### config.mk
export PLATFORM = asap7
export DESIGN_NAME = accel_neuron_engine
export DESIGN_NICKNAME = d
export VERILOG_FILES = /design/src/rtl/accel_neuron_engine.sv
export SDC_FILE = /design/constraint.sdc
export NUM_CORES = 1
export LEC_CHECK = 0
export ABC_AREA = 0
export BUFFER_PORTS_ARGS = -buffer_cell BUFx2_ASAP7_75t_R
export CAP_MARGIN = 20
export CORE_MARGIN = 1.2
export CORE_UTILIZATION = 40
export CORNER = TC
export DETAILED_ROUTE_END_ITERATION = 10
export GPL_TIMING_DRIVEN = 1
export PLACE_DENSITY = 0.68
export SYNTH_ARGS = -nofsm -noshare
export SYNTH_HDL_FRONTEND = slang
export SYNTH_SLANG_ARGS = --single-unit
### constraint.sdc
# times in ps, capacitances in fF
create_clock -name clk -period 1410 [get_ports clk]
set_clock_uncertainty 10 [all_clocks]
set_input_delay 282 -clock clk [delete_from_list [all_inputs] [get_ports clk]]
set_output_delay 282 -clock clk [all_outputs]
set_load 0.5 [all_outputs]
### src/rtl/accel_neuron_engine.sv
// Neuron command engine: buffers CPU bus words in a FIFO, parses header + (x, w) pairs,
// accumulates the Q-format dot product and returns a rounded, saturated, optionally ReLU'd result.
module accel_neuron_engine #(
    parameter int FIFO_DEPTH = 8,
    parameter int FRAC_BITS  = 8,
    parameter int ACC_W      = 40
) (
    input  logic        clk,
    input  logic        rst_n,
    input  logic        accel_en,
    input  logic        bus_wr,
    input  logic [15:0] bus_data_in,
    output logic [15:0] bus_data_out,
    output logic        accel_done,
    output logic        busy,
    output logic        overflow
);
    localparam int PW = $clog2(FIFO_DEPTH);
    localparam int CW = PW + 1;

    localparam logic signed [ACC_W-1:0] RND     = ACC_W'(1) << (FRAC_BITS - 1);
    localparam logic signed [ACC_W-1:0] SAT_MAX = ACC_W'(32767);
    localparam logic signed [ACC_W-1:0] SAT_MIN = ACC_W'(-32768);

    typedef enum logic [2:0] {
        S_IDLE,
        S_LOAD_X,
        S_LOAD_W,
        S_MAC,
        S_FINISH
    } state_t;

    function automatic logic signed [ACC_W-1:0] round_shift(input logic signed [ACC_W-1:0] a);
        logic signed [ACC_W-1:0] s;
        s = a + RND;
        return s >>> FRAC_BITS;
    endfunction

    function automatic logic [15:0] sat_relu(input logic signed [ACC_W-1:0] r, input logic relu);
        logic [15:0] v;
        if (r > SAT_MAX)      v = 16'h7FFF;
        else if (r < SAT_MIN) v = 16'h8000;
        else                  v = r[15:0];
        if (relu && r[ACC_W-1]) v = 16'h0000;
        return v;
    endfunction

    logic [15:0]   mem_q [FIFO_DEPTH];
    logic [PW-1:0] wr_ptr_q, rd_ptr_q;
    logic [CW-1:0] count_q;
    logic          overflow_q;
    logic          fifo_empty, fifo_full, push, pop;
    logic [15:0]   fifo_head;

    state_t                  state_q, state_d;
    logic                    relu_q, relu_d;
    logic [7:0]              cnt_q, cnt_d;
    logic signed [15:0]      x_q, x_d;
    logic signed [31:0]      prod_q, prod_d;
    logic signed [ACC_W-1:0] acc_q, acc_d;
    logic [15:0]             dout_q, dout_d;
    logic                    done_q, done_d;

    assign fifo_empty = (count_q == '0);
    assign fifo_full  = (count_q == CW'(FIFO_DEPTH));
    assign fifo_head  = mem_q[rd_ptr_q];
    // A full FIFO still accepts a word when the engine frees a slot in the same cycle.
    assign push       = bus_wr && (!fifo_full || pop);

    always_ff @(posedge clk) begin
        if (push) mem_q[wr_ptr_q] <= bus_data_in;
    end

    always_ff @(posedge clk or negedge rst_n) begin
        if (!rst_n) begin
            wr_ptr_q   <= '0;
            rd_ptr_q   <= '0;
            count_q    <= '0;
            overflow_q <= 1'b0;
        end else begin
            if (push) wr_ptr_q <= wr_ptr_q + PW'(1);
            if (pop)  rd_ptr_q <= rd_ptr_q + PW'(1);
            case ({push, pop})
                2'b10:   count_q <= count_q + CW'(1);
                2'b01:   count_q <= count_q - CW'(1);
                default: count_q <= count_q;
            endcase
            if (bus_wr && !push) overflow_q <= 1'b1;
        end
    end

    always_ff @(posedge clk or negedge rst_n) begin
        if (!rst_n) begin
            state_q <= S_IDLE;
            relu_q  <= 1'b0;
            cnt_q   <= '0;
            acc_q   <= '0;
            dout_q  <= '0;
            done_q  <= 1'b0;
        end else begin
            state_q <= state_d;
            relu_q  <= relu_d;
            cnt_q   <= cnt_d;
            acc_q   <= acc_d;
            dout_q  <= dout_d;
            done_q  <= done_d;
        end
    end

    always_ff @(posedge clk) begin
        x_q    <= x_d;
        prod_q <= prod_d;
    end

    always_comb begin
        state_d = state_q;
        relu_d  = relu_q;
        cnt_d   = cnt_q;
        x_d     = x_q;
        prod_d  = prod_q;
        acc_d   = acc_q;
        dout_d  = dout_q;
        done_d  = 1'b0;
        pop     = 1'b0;
        if (accel_en) begin
            case (state_q)
                S_IDLE: begin
                    if (!fifo_empty) begin
                        pop     = 1'b1;
                        relu_d  = fifo_head[15];
                        cnt_d   = fifo_head[7:0];
                        acc_d   = '0;
                        state_d = (fifo_head[7:0] == 8'd0) ? S_FINISH : S_LOAD_X;
                    end
                end
                S_LOAD_X: begin
                    if (!fifo_empty) begin
                        pop     = 1'b1;
                        x_d     = fifo_head;
                        state_d = S_LOAD_W;
                    end
                end
                S_LOAD_W: begin
                    if (!fifo_empty) begin
                        pop     = 1'b1;
                        prod_d  = 32'(x_q) * 32'($signed(fifo_head));
                        state_d = S_MAC;
                    end
                end
                S_MAC: begin
                    acc_d   = acc_q + ACC_W'(prod_q);
                    cnt_d   = cnt_q - 8'd1;
                    state_d = (cnt_q == 8'd1) ? S_FINISH : S_LOAD_X;
                end
                S_FINISH: begin
                    dout_d  = sat_relu(round_shift(acc_q), relu_q);
                    done_d  = 1'b1;
                    state_d = S_IDLE;
                end
                default: state_d = S_IDLE;
            endcase
        end
    end

    assign bus_data_out = dout_q;
    assign accel_done   = done_q;
    assign overflow     = overflow_q;
    assign busy         = (state_q != S_IDLE) || !fifo_empty;

endmodule

Word-level counts from Yosys, hierarchy flattened
Memory sizes are Yosys's and may differ from the RTL's. Cells that the tools add are included.

$mul: 1. Reductions and logical operators: 21. Add/subtract/negate cells: 7. Bitwise logic cells: 1. Equality and inequality tests: 11. Mux-type cells: 21. Magnitude comparators: 2.

Operator list (count): 40-bit case mux with 2 select lines (1); 16-bit two-way mux (3); 40-bit by 32-bit adder with 40-bit output (1); 40-bit by 9-bit adder with 40-bit output, second input constant (1); 40-bit two-way mux (1); 32-bit by 16-bit greater-than comparator with 1-bit output, second input constant (1); 32-bit by 16-bit < comparator with 1-bit output, second input constant (1); 16-bit by 16-bit multiplier with 32-bit output (1); 8-bit case mux with 2 select lines (1); 3-bit two-way mux (5); 3-bit case mux with 4 select lines (1); 3-bit AND reduction (4); 8-bit by 1-bit == test with 1-bit output, second input constant (1); 8-bit zero test (1); 8-bit two-way mux (1); 4-bit case mux with 2 select lines (1); 8-bit by 1-bit subtractor with 8-bit output, second input constant (1); 1-bit two-way mux (7); 3-bit by 1-bit adder with 3-bit output, second input constant (2); 3-bit by 2-bit == test with 1-bit output, second input constant (2); 2-bit inequality test, second input constant (3); 4-bit by 1-bit adder with 4-bit output, second input constant (1); 4-bit == test, second input constant (1); 4-bit zero test (1); other kinds (15) (21).

Flip-flop bits (word level): 128. Output and inout bits: 19. Memories kept: 1. Word-level logic and storage cells: 77. Bits of input ports: 20. Memory bits (writable): 128.

Memories: mem_q (words 8, bits a word 16, rd ports 1, clocked after Yosys merged registers in 0, write ports 1, line 48) `logic [15:0] mem_q [FIFO_DEPTH];`.

Logic depth before layout (Yosys ltp)
Gate-level depths: netlist of run 1.

Word-level depth: 8. Gate-level depth with buffers: 36. Gate-level depth less buffers: 28.

Worst setup path after synthesis of run 1
No wires, ideal clock.

Path kind: register to register. Start point: reg rd_ptr_q[0]. End point: reg prod_q[24]. Stages on the path, launching flop included: 34. Path slack: 205.7 ps. Library setup time: 18.0 ps. Arrival: 1176.3 ps. Path buffers: 9. Cells stage by stage: DFFASRHQNx1 > BUFx3 > BUFx3 > BUFx3 > BUFx2 > BUFx2 > BUFx2 > BUFx2 > BUFx2 > BUFx2 > OA211x2 > OR3x1 > NAND2x1 > NOR2x1 > FAx1 > INVx1 > FAx1 > INVx1 > FAx1 > XOR2x2 > FAx1 > INVx1 > FAx1 > OR2x2 > MAJx2 > AND2x2 > MAJx2 > MAJx2 > AO21x1 > OA31x2 > OA21x2 > OA21x2 > XNOR2x2 > OA21x2.

Longest elaborated chain between the ends: 2.

Ends and longest elaborated chain: start: declaration (line 49) `logic [PW-1:0] wr_ptr_q, rd_ptr_q;`; start signal: assignment (line 82) `if (pop) rd_ptr_q <= rd_ptr_q + PW'(1);`; memory read 8 x 16 bit; 16-bit by 16-bit multiplier with 32-bit output (line 146) `prod_d = 32'(x_q) * 32'($signed(fifo_head));`; end signal: assignment (line 112) `prod_q <= prod_d;`; end: declaration (line 59) `logic signed [31:0] prod_q, prod_d;`.

No other way between the ends. A chain may end at the register's enable or synchronous reset.

Worst setup path after layout of run 1
Start point: reg rd_ptr_q[1]. End point: reg prod_q[30].

The elaborated chain is that of the path after synthesis.

==> results of run 1 <==
==> final cells by class <==
type | count | area share
Multi-Input combinational cell | 1938 | 0.642
Clock inverter | 3 | 0.00148
Sequential cell | 256 | 0.231
Tie cell | 80 | 0.00988
Clock buffer | 25 | 0.0169
Inverter | 518 | 0.0640
Timing Repair Buffer | 57 | 0.0127
Tap cell | 271 | 0.0223
==> registers in the layout, summed over array words and instances (netlist names) <==
register and cells:
mem_q 128, acc_q 40, prod_q 32, bus_data_out 16, x_q 16, cnt_q 8, count_q 4, rd_ptr_q 3
state_q 3, wr_ptr_q 3, accel_done 1, overflow 1, relu_q 1
==> path summary, 6_finish.rpt <==
check,from,end,cells after the start
worst max-delay path,rd_ptr_q[1]$_DFFE_PN0P_,prod_q[30]$_DFFE_PP_,28
worst min-delay path,overflow$_DFFE_PN0P_,overflow$_DFFE_PN0P_,1
worst max register to register,rd_ptr_q[1]$_DFFE_PN0P_,prod_q[30]$_DFFE_PP_,28
worst min register to register,overflow$_DFFE_PN0P_,overflow$_DFFE_PN0P_,1
max in group asynchronous,rst_n,rd_ptr_q[0]$_DFFE_PN0P_,2
min in group asynchronous,rst_n,acc_q[31]$_DFFE_PN0P_,1
==> cells in the final DEF (no fill, tap or decap), drive strengths merged, types with 5 or more instances in the layout <==
cell type and count:
INV 520, FA 233, NAND2 226, OA21 209, AND3 203, NOR2 184, DFFHQN 176, AO21 155
XNOR2 122, XOR2 95, BUF 82, DFFASRHQN 80, TIEHI 80, OR3 77, MAJ 76, OA211 69
OR2 69, AND2 56, OAI21 42, OR4 23, AOI21 18, AND4 16, OAI22 9, AO221 8
AO22 7, AND5 6, AOI211 5, AO32 5
==> metrics by stage <==
| step | utilization | area [um2] | setup slack (ps) | std cells |
|---|---|---|---|---|
| finish | 0.414 | 354 | 124 | 3148 |
| global route | 0.414 | 354 | 80.1 | 3148 |
| CTS | 0.414 | 354 | 138 | 3148 |
| detailed placement | 0.407 | 348 | 143 | 3120 |
| global placement | 0.407 | 348 | 156 | 3120 |
| floorplan | - | 349 | 206 | 2974 |
==> routing by layer <==
layer | track usage | vias up | routed length, um
M1 | - | 8550 | -
M2 | 0.197 | 12900 | 2570
M3 | 0.164 | 1342 | 3300
M4 | 0.0187 | 94 | 707
M5 | 0.00662 | 6 | 84
M6 | 0 | 0 | 2
M7 | 0 | - | 0
==> kinds of logic after synthesis <==
group,share of synthesized area
DFF,0.236
and+or+nand+nor,0.224
xor gates and xnor gates,0.101
AOI/OAI and AO/OA,0.168
adders and majority gates,0.167
other,0.000127
buffers and inverters,0.105
==> results_tabular.tex, run 1 <==
\begin{tabular}{lr}
\hline
Metric & Value \\
\hline
\multicolumn{2}{l}{\textbf{Timing}} \\
\quad Setup repair after global routing missed its margin & no \\
\quad Worst max-slew margin expressed relative to the limit & 0.271 \\
\quad Final-report hold violation count & 0 \\
\quad Max Clock Freq & 778 MHz \\
\quad Worst slew pin tran & 233 ps \\
\quad Slew Viols, Final & 0 \\
\quad Hold\_ws & 46.3 ps \\
\quad Final setup fails & 0 \\
\quad Total Neg Setup Slack & 0 ps \\
\quad Period Utilization, post-route & 0.912 \\
\quad Time the worst path needs with I/O delays and setup & 1286 ps \\
\multicolumn{2}{l}{\textbf{Die}} \\
\quad Area of the placeable core & 855 um2 \\
\quad Num rows & 108 \\
\quad Vertical extent of the die & 31.8 um \\
\quad Die outline area & 0.00101 mm2 \\
\quad Count of pins on the block boundary & 39 \\
\quad DIE WIDTH & 31.8 um \\
\quad Effective utilization at floorplan & 0.404 \\
\multicolumn{2}{l}{\textbf{Place}} \\
\quad GP Congestion & 0.591 \\
\quad Dpl hpwl & 4990 um \\
\quad Number of buffer cells added on primary ports & 38 \\
\multicolumn{2}{l}{\textbf{Clocking}} \\
\quad Worst skew pair latency & 92 ps \\
\quad Clock tree sinks & 256 \\
\quad TritonCTS clock tree & done \\
\quad Number of gates resized after cts & 0 \\
\quad Number of buffers on the longest clock path & 3 \\
\quad Number of hold buffers added after CTS & 0 \\
\quad Total clock buffers created by CTS & 16 \\
\quad Clock-pin slew on the worst setup and hold paths & 22 ps \\
\quad Library cell used as clock root buffer & BUFx8\_ASAP7\_75t\_R \\
\quad Number of levels the H-tree was split into & 1 \\
\quad Post-CTS setup buffers & 0 \\
\multicolumn{2}{l}{\textbf{Logic synthesis}} \\
\quad Share of Yosys cell area claimed by the top area cell type & 0.149 \\
\quad Commonest cells post-synth & INVx1\_ASAP7\_75t\_R, FAx1\_ASAP7\_75t\_R, NAND2x1\_ASAP7\_75t\_R, OA21x2\_ASAP7\_75t\_R, AND3x1\_ASAP7\_75t\_R \\
\quad Yosys cell types & 43 \\
\quad Yosys reg bits & 256 \\
\quad Most repeated cell in the gate-level netlist after synthesis & INVx1\_ASAP7\_75t\_R \\
\quad Synthesis warning total & 1 \\
\quad Synthesized cell area & 345 um2 \\
\quad Avg Cell Area, Syn & 0.119 um2 \\
\quad Yosys top cell by area & DFFHQNx1\_ASAP7\_75t\_R \\
\quad Largest cells by area after synthesis & DFFHQNx1\_ASAP7\_75t\_R, FAx1\_ASAP7\_75t\_R, DFFASRHQNx1\_ASAP7\_75t\_R \\
\quad FFs w/ async S/R, synth & 0.313 \\
\quad Number of instances in the synthesized netlist & 2895 \\
\quad Share of the yosys chip area belonging to registers & 0.236 \\
\quad Flip-flop cell with the highest count after synthesis & DFFHQNx1\_ASAP7\_75t\_R \\
\multicolumn{2}{l}{\textbf{Setup path}} \\
\quad Delay contributed by the slowest stage of the critical path & 114 ps \\
\quad Kind of critical path & reg2reg \\
\quad Maximum net fanout on the critical path & 43 \\
\quad Worst path buffer plus inverter count & 7 \\
\quad Data arrival, critical path & 1356 ps \\
\quad Max stage delay cell, worst path & FAx1\_ASAP7\_75t\_R \\
\quad Reg-to-reg setup timing slack & 124 ps \\
\quad Delay-heaviest family, CP & adder cells \\
\quad Most used cell along the critical path & INVx1\_ASAP7\_75t\_R \\
\quad Critical Path RT & 1480 ps \\
\quad Category of the worst setup path launch point & flip-flop \\
\quad Endpoint class of the critical path & flip-flop \\
\multicolumn{2}{l}{\textbf{Route}} \\
\quad Routed wire length & 6660 um \\
\quad Average wire per standard cell & 2.12 um \\
\quad DR vias & 22900 \\
\quad Total DRC errors in the routed layout & 0 \\
\quad DRT Pass-1 Iters & 6 \\
\quad Antenna-violating nets left & 0 \\
\quad Starting DRT DRC Count & 554 \\
\quad Vias per inst & 7.28 \\
\multicolumn{2}{l}{\textbf{Global route}} \\
\quad Tot GR Track Use & 0.0796 \\
\quad Via count of the first global-routing pass & 20700 \\
\quad Pin count of the biggest net entering global routing & 81 \\
\quad Wire length of the first global-routing pass & 10600 um \\
\quad Final global-route overflow total & 0 \\
\multicolumn{2}{l}{\textbf{Layout}} \\
\quad Filler instances & 4280 \\
\quad Area growth from synthesis to layout & 2.57\% \\
\quad Number of diodes added for antenna fixing & 0 \\
\quad Net count of the finished layout & 3120 \\
\quad Fraction of layout cells with a size suffix above 1 & 0.277 \\
\quad Area of the multi-input gates & 227 um2 \\
\quad Seq. cell area & 81.6 um2 \\
\multicolumn{2}{l}{\textbf{Min path}} \\
\quad Path class of the lowest-slack min-delay path & reg2reg \\
\multicolumn{2}{l}{\textbf{Run}} \\
\quad Max Cap Viol & 0 \\
\multicolumn{2}{l}{\textbf{Status}} \\
\quad Outcome & finished clean \\
\hline
\end{tabular}
Power of run 1 is left out: the tool's default activity adds up to more than one toggle a clock period on the data nets, which glitch-free logic cannot reach.
==> run 2, diff against run 1 <==
- CORE_UTILIZATION: 40 -> 30
- PLACE_DENSITY: 0.68 -> 0.57
==> run 2 against run 1 <==
Compared with the run above: cell count increased by 1.3%; register-to-register slack improved by 4 ps; routed wire length increased by 6.4%; utilization decreased by 10 points; sequential share of layout area decreased by 0.054 points; die area increased by 31%; critical endpoint unchanged; largest cell class unchanged.
==> results_tabular.tex, run 2 (synthesized netlist as in run 1, its figures left out) <==
\begin{tabular}{lr}
\hline
Metric & Value \\
\hline
\multicolumn{2}{l}{\textbf{Layout}} \\
\quad Filler instances & 5356 (+25\%) \\
\quad Fraction of layout cells with a size suffix above 1 & 0.277 (unchanged) \\
\quad Area growth from synthesis to layout & 2.81\% \\
\quad Most common cell after layout, fill and taps aside & INVx1\_ASAP7\_75t\_R \\
\quad Commonest cells after routing, fill and taps aside & INVx1\_ASAP7\_75t\_R, FAx1\_ASAP7\_75t\_R, NAND2x1\_ASAP7\_75t\_R \\
\quad Registers with the highest flip-flop counts & mem\_q (128), acc\_q (40), prod\_q (32) \\
\quad Non-filler instance count after layout & 3190 (+1.3\%) \\
\quad Register ranked first by flip-flop count & mem\_q \\
\quad Seq. cell area & 81.6 um2 (unchanged) \\
\quad Net count of the finished layout & 3120 (unchanged) \\
\quad Number of diodes added for antenna fixing & 0 (unchanged) \\
\quad Area of the multi-input gates & 227 um2 (unchanged) \\
\quad Max reg flops & 128 (unchanged) \\
\multicolumn{2}{l}{\textbf{Timing}} \\
\quad Final-report hold violation count & 0 (unchanged) \\
\quad Total Neg Setup Slack & 0 ps (unchanged) \\
\quad Slew Viols, Final & 0 (unchanged) \\
\quad Final setup fails & 0 (unchanged) \\
\quad Worst slew pin tran & 269 ps (+35.9 ps) \\
\quad Period Utilization, post-route & 0.909 (-0.00308) \\
\quad Time the worst path needs with I/O delays and setup & 1281 ps (-4.34 ps) \\
\quad Setup repair after global routing missed its margin & no \\
\quad Max Clock Freq & 780 MHz (+0.34\%) \\
\quad Worst max-slew margin expressed relative to the limit & 0.158 (-0.112) \\
\multicolumn{2}{l}{\textbf{Setup path}} \\
\quad Kind of critical path & reg2reg \\
\quad Delay-heaviest family, CP & adder cells \\
\quad Category of the worst setup path launch point & flip-flop \\
\quad Most used cell along the critical path & INVx1\_ASAP7\_75t\_R \\
\quad Reg-to-Reg Start & rd\_ptr\_q[1]\$\_DFFE\_PN0P\_ \\
\quad Max stage delay cell, worst path & FAx1\_ASAP7\_75t\_R \\
\quad Maximum net fanout on the critical path & 43 (unchanged) \\
\quad Launching element of the worst setup path & rd\_ptr\_q[1]\$\_DFFE\_PN0P\_ \\
\quad Endpoint class of the critical path & flip-flop \\
\quad Delay contributed by the slowest stage of the critical path & 114 ps (about the same) \\
\quad Critical Path RT & 1481 ps (about the same) \\
\quad Data arrival, critical path & 1352 ps (-4 ps) \\
\quad Reg-to-reg setup timing slack & 129 ps (+4 ps) \\
\quad Worst Reg2Reg Path Length in Cells & 28 (unchanged) \\
\quad Cell count along the critical path & 28 (unchanged) \\
\quad Worst path buffer plus inverter count & 7 (unchanged) \\
\multicolumn{2}{l}{\textbf{Clocking}} \\
\quad Number of levels the H-tree was split into & 1 (unchanged) \\
\quad Clock-pin slew on the worst setup and hold paths & 16 ps (-5 ps) \\
\quad Post-CTS setup buffers & 0 (unchanged) \\
\quad Number of hold buffers added after CTS & 0 (unchanged) \\
\quad Worst skew pair latency & 90 ps (-2 ps) \\
\quad Clock tree sinks & 256 (unchanged) \\
\quad Library cell used as clock root buffer & BUFx8\_ASAP7\_75t\_R \\
\quad Total clock buffers created by CTS & 16 (unchanged) \\
\quad Number of buffers on the longest clock path & 3 (unchanged) \\
\quad TritonCTS clock tree & done \\
\quad Number of gates resized after cts & 0 (unchanged) \\
\multicolumn{2}{l}{\textbf{Global route}} \\
\quad M2 Resource Use GR & 0.169 (-0.0276) \\
\quad Final global-route overflow total & 0 (unchanged) \\
\quad Wire length of the first global-routing pass & 11100 um (+4.3\%) \\
\quad Busiest layer in global routing & M2 \\
\quad Tot GR Track Use & 0.0645 (-0.0151) \\
\quad Pin count of the biggest net entering global routing & 109 (+35\%) \\
\quad Via count of the first global-routing pass & 20300 (-1.9\%) \\
\quad GR Layer Usage M3 & 0.127 (-0.0362) \\
\quad M4 Track Usage GR & 0.0119 (-0.00678) \\
\multicolumn{2}{l}{\textbf{Place}} \\
\quad Number of buffer cells added on primary ports & 38 (unchanged) \\
\quad Placed Instances & 3162 (+1.3\%) \\
\quad Dpl hpwl & 5300 um (+6.3\%) \\
\quad GP Congestion & 0.565 (-4.4\%) \\
\multicolumn{2}{l}{\textbf{Die}} \\
\quad Die outline area & 0.00132 mm2 (+31\%) \\
\quad Num rows & 125 (+16\%) \\
\quad DIE WIDTH & 36.3 um (+14\%) \\
\quad Area of the placeable core & 0.00114 mm2 (+34\%) \\
\quad Effective utilization at floorplan & 0.302 (-0.102) \\
\quad Count of pins on the block boundary & 39 (unchanged) \\
\quad Vertical extent of the die & 36.3 um (+14\%) \\
\multicolumn{2}{l}{\textbf{Route}} \\
\quad Antenna-violating nets left & 0 (unchanged) \\
\quad Vias per inst & 7.14 (-1.9\%) \\
\quad Average wire per standard cell & 2.22 um (+5.0\%) \\
\quad DRT Pass-1 Iters & 4 (-2) \\
\quad Routed wire length & 7090 um (+6.4\%) \\
\quad Total DRC errors in the routed layout & 0 (unchanged) \\
\quad DR vias & 22800 (-0.62\%) \\
\quad Starting DRT DRC Count & 600 (+8.3\%) \\
\multicolumn{2}{l}{\textbf{Min path}} \\
\quad Hold Crit Start & bus\_data\_out[9]\$\_DFFE\_PN0P\_ \\
\quad Path class of the lowest-slack min-delay path & reg2reg \\
\quad Number of instances on the worst hold path & 1 (unchanged) \\
\multicolumn{2}{l}{\textbf{Status}} \\
\quad Outcome & finished clean \\
\multicolumn{2}{l}{\textbf{Run}} \\
\quad Max Cap Viol & 0 (unchanged) \\
\hline
\end{tabular}
run 2: changes by cell type in the layout (fill, tap and decap cells not counted), sizes merged:
cell / before / now
BUF: 82 / 80
CKINVDC: 1 / 0
INV: 520 / 523
run 2: worst paths after layout:
path | to
max in group asynchronous | rd_ptr_q[1]$_DFFE_PN0P_
min in group asynchronous | acc_q[27]$_DFFE_PN0P_
hold / removal | bus_data_out[9]$_DFFE_PN0P_
setup / recovery | prod_q[30]$_DFFE_PP_
hold reg to reg | bus_data_out[9]$_DFFE_PN0P_
setup reg to reg | prod_q[30]$_DFFE_PP_
run 2: cell type report:
cell class,count,share of cell area
inverter,518,0.0639
sequential,256,0.230
multi-input combinational,1938,0.641
tap,313,0.0257
tie,80,0.00986
timing repair buffer,57,0.0127
clock buffer,23,0.0161
clock inverter,5,0.00111
run 2: stage by stage:
stage,worst slack (ps),area (um2),hold WS [ps],util
after floorplan,206,349,43.5,-
after global placement,148,349,48.4,0.305
final,129,355,48.1,0.311
after global routing,62.7,355,49.9,0.311
after CTS,134,355,48.1,0.311
after detailed placement,137,349,48.6,0.305
run 2: worst reg2reg max path: cells and delay by family, from the launching register on:
kind,cells,stage delay [ps]
flip-flops,1,55
AND/OR/NAND/NOR,5,247
AO/OA/AOI/OAI,5,179
buffers and inverters,7,258
XOR/XNOR,3,112
adder cells (fa/ha/maj),8,417
run 2: routing by layer:
metal,vias to the layer above,wire length (um)
M6,0,0
M4,44,547
M7,-,0
M3,1024,3420
M2,13200,3070
M1,8545,-
M5,0,53
Power of run 2 is left out for the same reason.
==> run 3, diff against run 2 <==
- CELL_PAD_IN_SITES_DETAIL_PLACEMENT: default -> 1
- CELL_PAD_IN_SITES_GLOBAL_PLACEMENT: default -> 2
- CORE_MARGIN: 1.2 -> default
- PLACE_DENSITY: 0.57 -> 0.74
- TNS_END_PERCENT: default -> 30
==> run 3 against run 2 <==
Compared with the run above: global-route usage is 0.70 points higher; non-clock buffer count is 1 higher; utilization is 0.14 points higher; largest cell class unchanged; highest routed layer is now M6.
==> results_tabular.tex, run 3 (synthesized netlist as in run 1, its figures left out) <==
\begin{tabular}{lr}
\hline
Metric & Value \\
\hline
\multicolumn{2}{l}{\textbf{Status}} \\
\quad Outcome & finished clean \\
\multicolumn{2}{l}{\textbf{Place}} \\
\quad Setup slack after placement & 118 ps (-19.7 ps) \\
\quad Dpl hpwl & 5770 um (+8.7\%) \\
\quad GP Congestion & 0.571 (+1.1\%) \\
\quad Number of buffer cells added on primary ports & 38 (unchanged) \\
\multicolumn{2}{l}{\textbf{Layout}} \\
\quad Share of the core filled with cells in the final layout & 0.312 (+0.00143) \\
\quad Fraction of layout cells with a size suffix above 1 & 0.278 (+0.000502) \\
\quad Area growth from synthesis to layout & 3.29\% \\
\quad Most common cell after layout, fill and taps aside & INVx1\_ASAP7\_75t\_R \\
\quad Registers with the highest flip-flop counts & mem\_q (128), acc\_q (40), prod\_q (32) \\
\quad Commonest cells after routing, fill and taps aside & INVx1\_ASAP7\_75t\_R, FAx1\_ASAP7\_75t\_R, NAND2x1\_ASAP7\_75t\_R \\
\quad Register ranked first by flip-flop count & mem\_q \\
\quad Net count of the finished layout & 3122 (+0.064\%) \\
\quad Number of diodes added for antenna fixing & 0 (unchanged) \\
\quad Max reg flops & 128 (unchanged) \\
\multicolumn{2}{l}{\textbf{Route}} \\
\quad Antenna-violating nets left & 0 (unchanged) \\
\quad Vias per inst & 7.24 (+1.4\%) \\
\quad DRT M2 WL & 3420 um (+11\%) \\
\quad DR vias & 23100 (+1.5\%) \\
\quad Routed wl M3 & 3790 um (+11\%) \\
\quad Average wire per standard cell & 2.42 um (+8.8\%) \\
\quad Total DRC errors in the routed layout & 0 (unchanged) \\
\quad DRT Pass-1 Iters & 4 (unchanged) \\
\quad Routed wire length & 7710 um (+8.8\%) \\
\quad M4 routed wirelength & 415 um (-24\%) \\
\quad Starting DRT DRC Count & 652 (+8.7\%) \\
\multicolumn{2}{l}{\textbf{Timing}} \\
\quad Period Utilization, post-route & 0.922 (+0.0134) \\
\quad Time the worst path needs with I/O delays and setup & 1300 ps (+18.9 ps) \\
\quad Worst max-slew margin expressed relative to the limit & 0.239 (+0.0811) \\
\quad Max Clock Freq & 769 MHz (-1.5\%) \\
\quad Slack of the critical path & 110 ps (-18.9 ps) \\
\quad Final-report hold violation count & 0 (unchanged) \\
\quad Final setup fails & 0 (unchanged) \\
\quad Total Neg Setup Slack & 0 ps (unchanged) \\
\quad Slew Viols, Final & 0 (unchanged) \\
\quad Setup repair after global routing missed its margin & no \\
\quad Hold\_ws & 44.8 ps (-3.34 ps) \\
\quad Worst slew pin tran & 243 ps (-25.9 ps) \\
\multicolumn{2}{l}{\textbf{Setup path}} \\
\quad Worst path buffer plus inverter count & 7 (unchanged) \\
\quad Endpoint class of the critical path & flip-flop \\
\quad Critical Path RT & 1480 ps (about the same) \\
\quad Reg-to-reg setup timing slack & 110 ps (-19 ps) \\
\quad Maximum net fanout on the critical path & 43 (unchanged) \\
\quad Max stage delay cell, worst path & FAx1\_ASAP7\_75t\_R \\
\quad Delay-heaviest family, CP & adder cells \\
\quad Delay contributed by the slowest stage of the critical path & 113 ps (about the same) \\
\quad Most used cell along the critical path & INVx1\_ASAP7\_75t\_R \\
\quad Kind of critical path & reg2reg \\
\quad Category of the worst setup path launch point & flip-flop \\
\quad Data arrival, critical path & 1371 ps (+19 ps) \\
\multicolumn{2}{l}{\textbf{Clocking}} \\
\quad Number of hold buffers added after CTS & 0 (unchanged) \\
\quad Number of buffers on the longest clock path & 3 (unchanged) \\
\quad Post-CTS setup buffers & 0 (unchanged) \\
\quad Library cell used as clock root buffer & BUFx8\_ASAP7\_75t\_R \\
\quad Number of levels the H-tree was split into & 1 (unchanged) \\
\quad Total clock buffers created by CTS & 17 (+1) \\
\quad Clock-pin slew on the worst setup and hold paths & 17 ps (about the same) \\
\quad Clock tree sinks & 256 (unchanged) \\
\quad TritonCTS clock tree & done \\
\quad Number of gates resized after cts & 0 (unchanged) \\
\quad Worst skew pair latency & 94 ps (+4 ps) \\
\multicolumn{2}{l}{\textbf{Die}} \\
\quad Vertical extent of the die & 35.9 um (-1.1\%) \\
\quad Area of the placeable core & 0.00114 mm2 (unchanged) \\
\quad DIE WIDTH & 35.9 um (-1.1\%) \\
\quad Count of pins on the block boundary & 39 (unchanged) \\
\quad Effective utilization at floorplan & 0.302 (unchanged) \\
\quad Die outline area & 0.00129 mm2 (-2.2\%) \\
\quad Num rows & 125 (unchanged) \\
\multicolumn{2}{l}{\textbf{Global route}} \\
\quad Via count of the first global-routing pass & 21700 (+6.5\%) \\
\quad Final global-route overflow total & 0 (unchanged) \\
\quad Tot GR Track Use & 0.0715 (+0.00697) \\
\quad Wire length of the first global-routing pass & 12000 um (+8.1\%) \\
\quad Pin count of the biggest net entering global routing & 109 (unchanged) \\
\multicolumn{2}{l}{\textbf{Run}} \\
\quad Max Cap Viol & 0 (unchanged) \\
\multicolumn{2}{l}{\textbf{Min path}} \\
\quad Path class of the lowest-slack min-delay path & reg2reg \\
\hline
\end{tabular}
-- run 3: changes by cell type in the layout (fill, tap and decap cells not counted), moves of 2 or more --
cell | previous run | this run
BUFx24_ASAP7_75t_R | 0 | 2
BUFx4f_ASAP7_75t_R | 0 | 2
CKINVDCx5p33_ASAP7_75t_R | 0 | 2
INVx3_ASAP7_75t_R | 3 | 1
INVx4_ASAP7_75t_R | 2 | 0
-- run 3: per-layer routing --
layer  share of wire  global-route usage  vias up
M1                 -                   -     8547
M2              0.44               0.183    13700
M3              0.49               0.146      786
M4             0.054              0.0103       53
M5             0.010             0.00615        2
M6           0.00013                   0        0
M7                 0                   0        -
-- run 3: path summary, 6_finish.rpt --
check / cells after the start / from / endpoint
worst max-delay path: 28 / rd_ptr_q[1]$_DFFE_PN0P_ / prod_q[30]$_DFFE_PP_
worst min-delay path: 1 / overflow$_DFFE_PN0P_ / overflow$_DFFE_PN0P_
worst max register to register: 28 / rd_ptr_q[1]$_DFFE_PN0P_ / prod_q[30]$_DFFE_PP_
worst min register to register: 1 / overflow$_DFFE_PN0P_ / overflow$_DFFE_PN0P_
max in group asynchronous: 2 / rst_n / rd_ptr_q[0]$_DFFE_PN0P_
min in group asynchronous: 1 / rst_n / acc_q[29]$_DFFE_PN0P_
-- run 3: cell type report --
type | instances | area [um2]
Timing Repair Buffer | 58 | 4.59
Sequential cell | 256 | 81.6
Multi-Input combinational cell | 1938 | 227
Tap cell | 313 | 9.13
Tie cell | 80 | 3.50
Fill cell | 6432 | 786
Clock inverter | 5 | 1.18
Inverter | 518 | 22.7
Clock buffer | 24 | 6.47
-- run 3: per-stage QoR --
step           instances  instance area [um2]
3_3_place_gp        3163                  349
2_1_floorplan       2974                  349
5_1_grt             3192                  357
4_1_cts             3192                  357
3_5_place_dp        3163                  349
6_report            3192                  357
-- run 3: worst reg2reg max path: cells and delay by family (launching register included) --
| kind | cells | stage delay, ps |
|---|---|---|
| adders and majority gates | 8 | 413 |
| buffers and inverters | 7 | 263 |
| and+or+nand+nor | 5 | 255 |
| AOI/OAI and AO/OA | 5 | 177 |
| xor gates and xnor gates | 3 | 116 |
| DFF | 1 | 55 |
Power of run 3 is left out for the same reason.
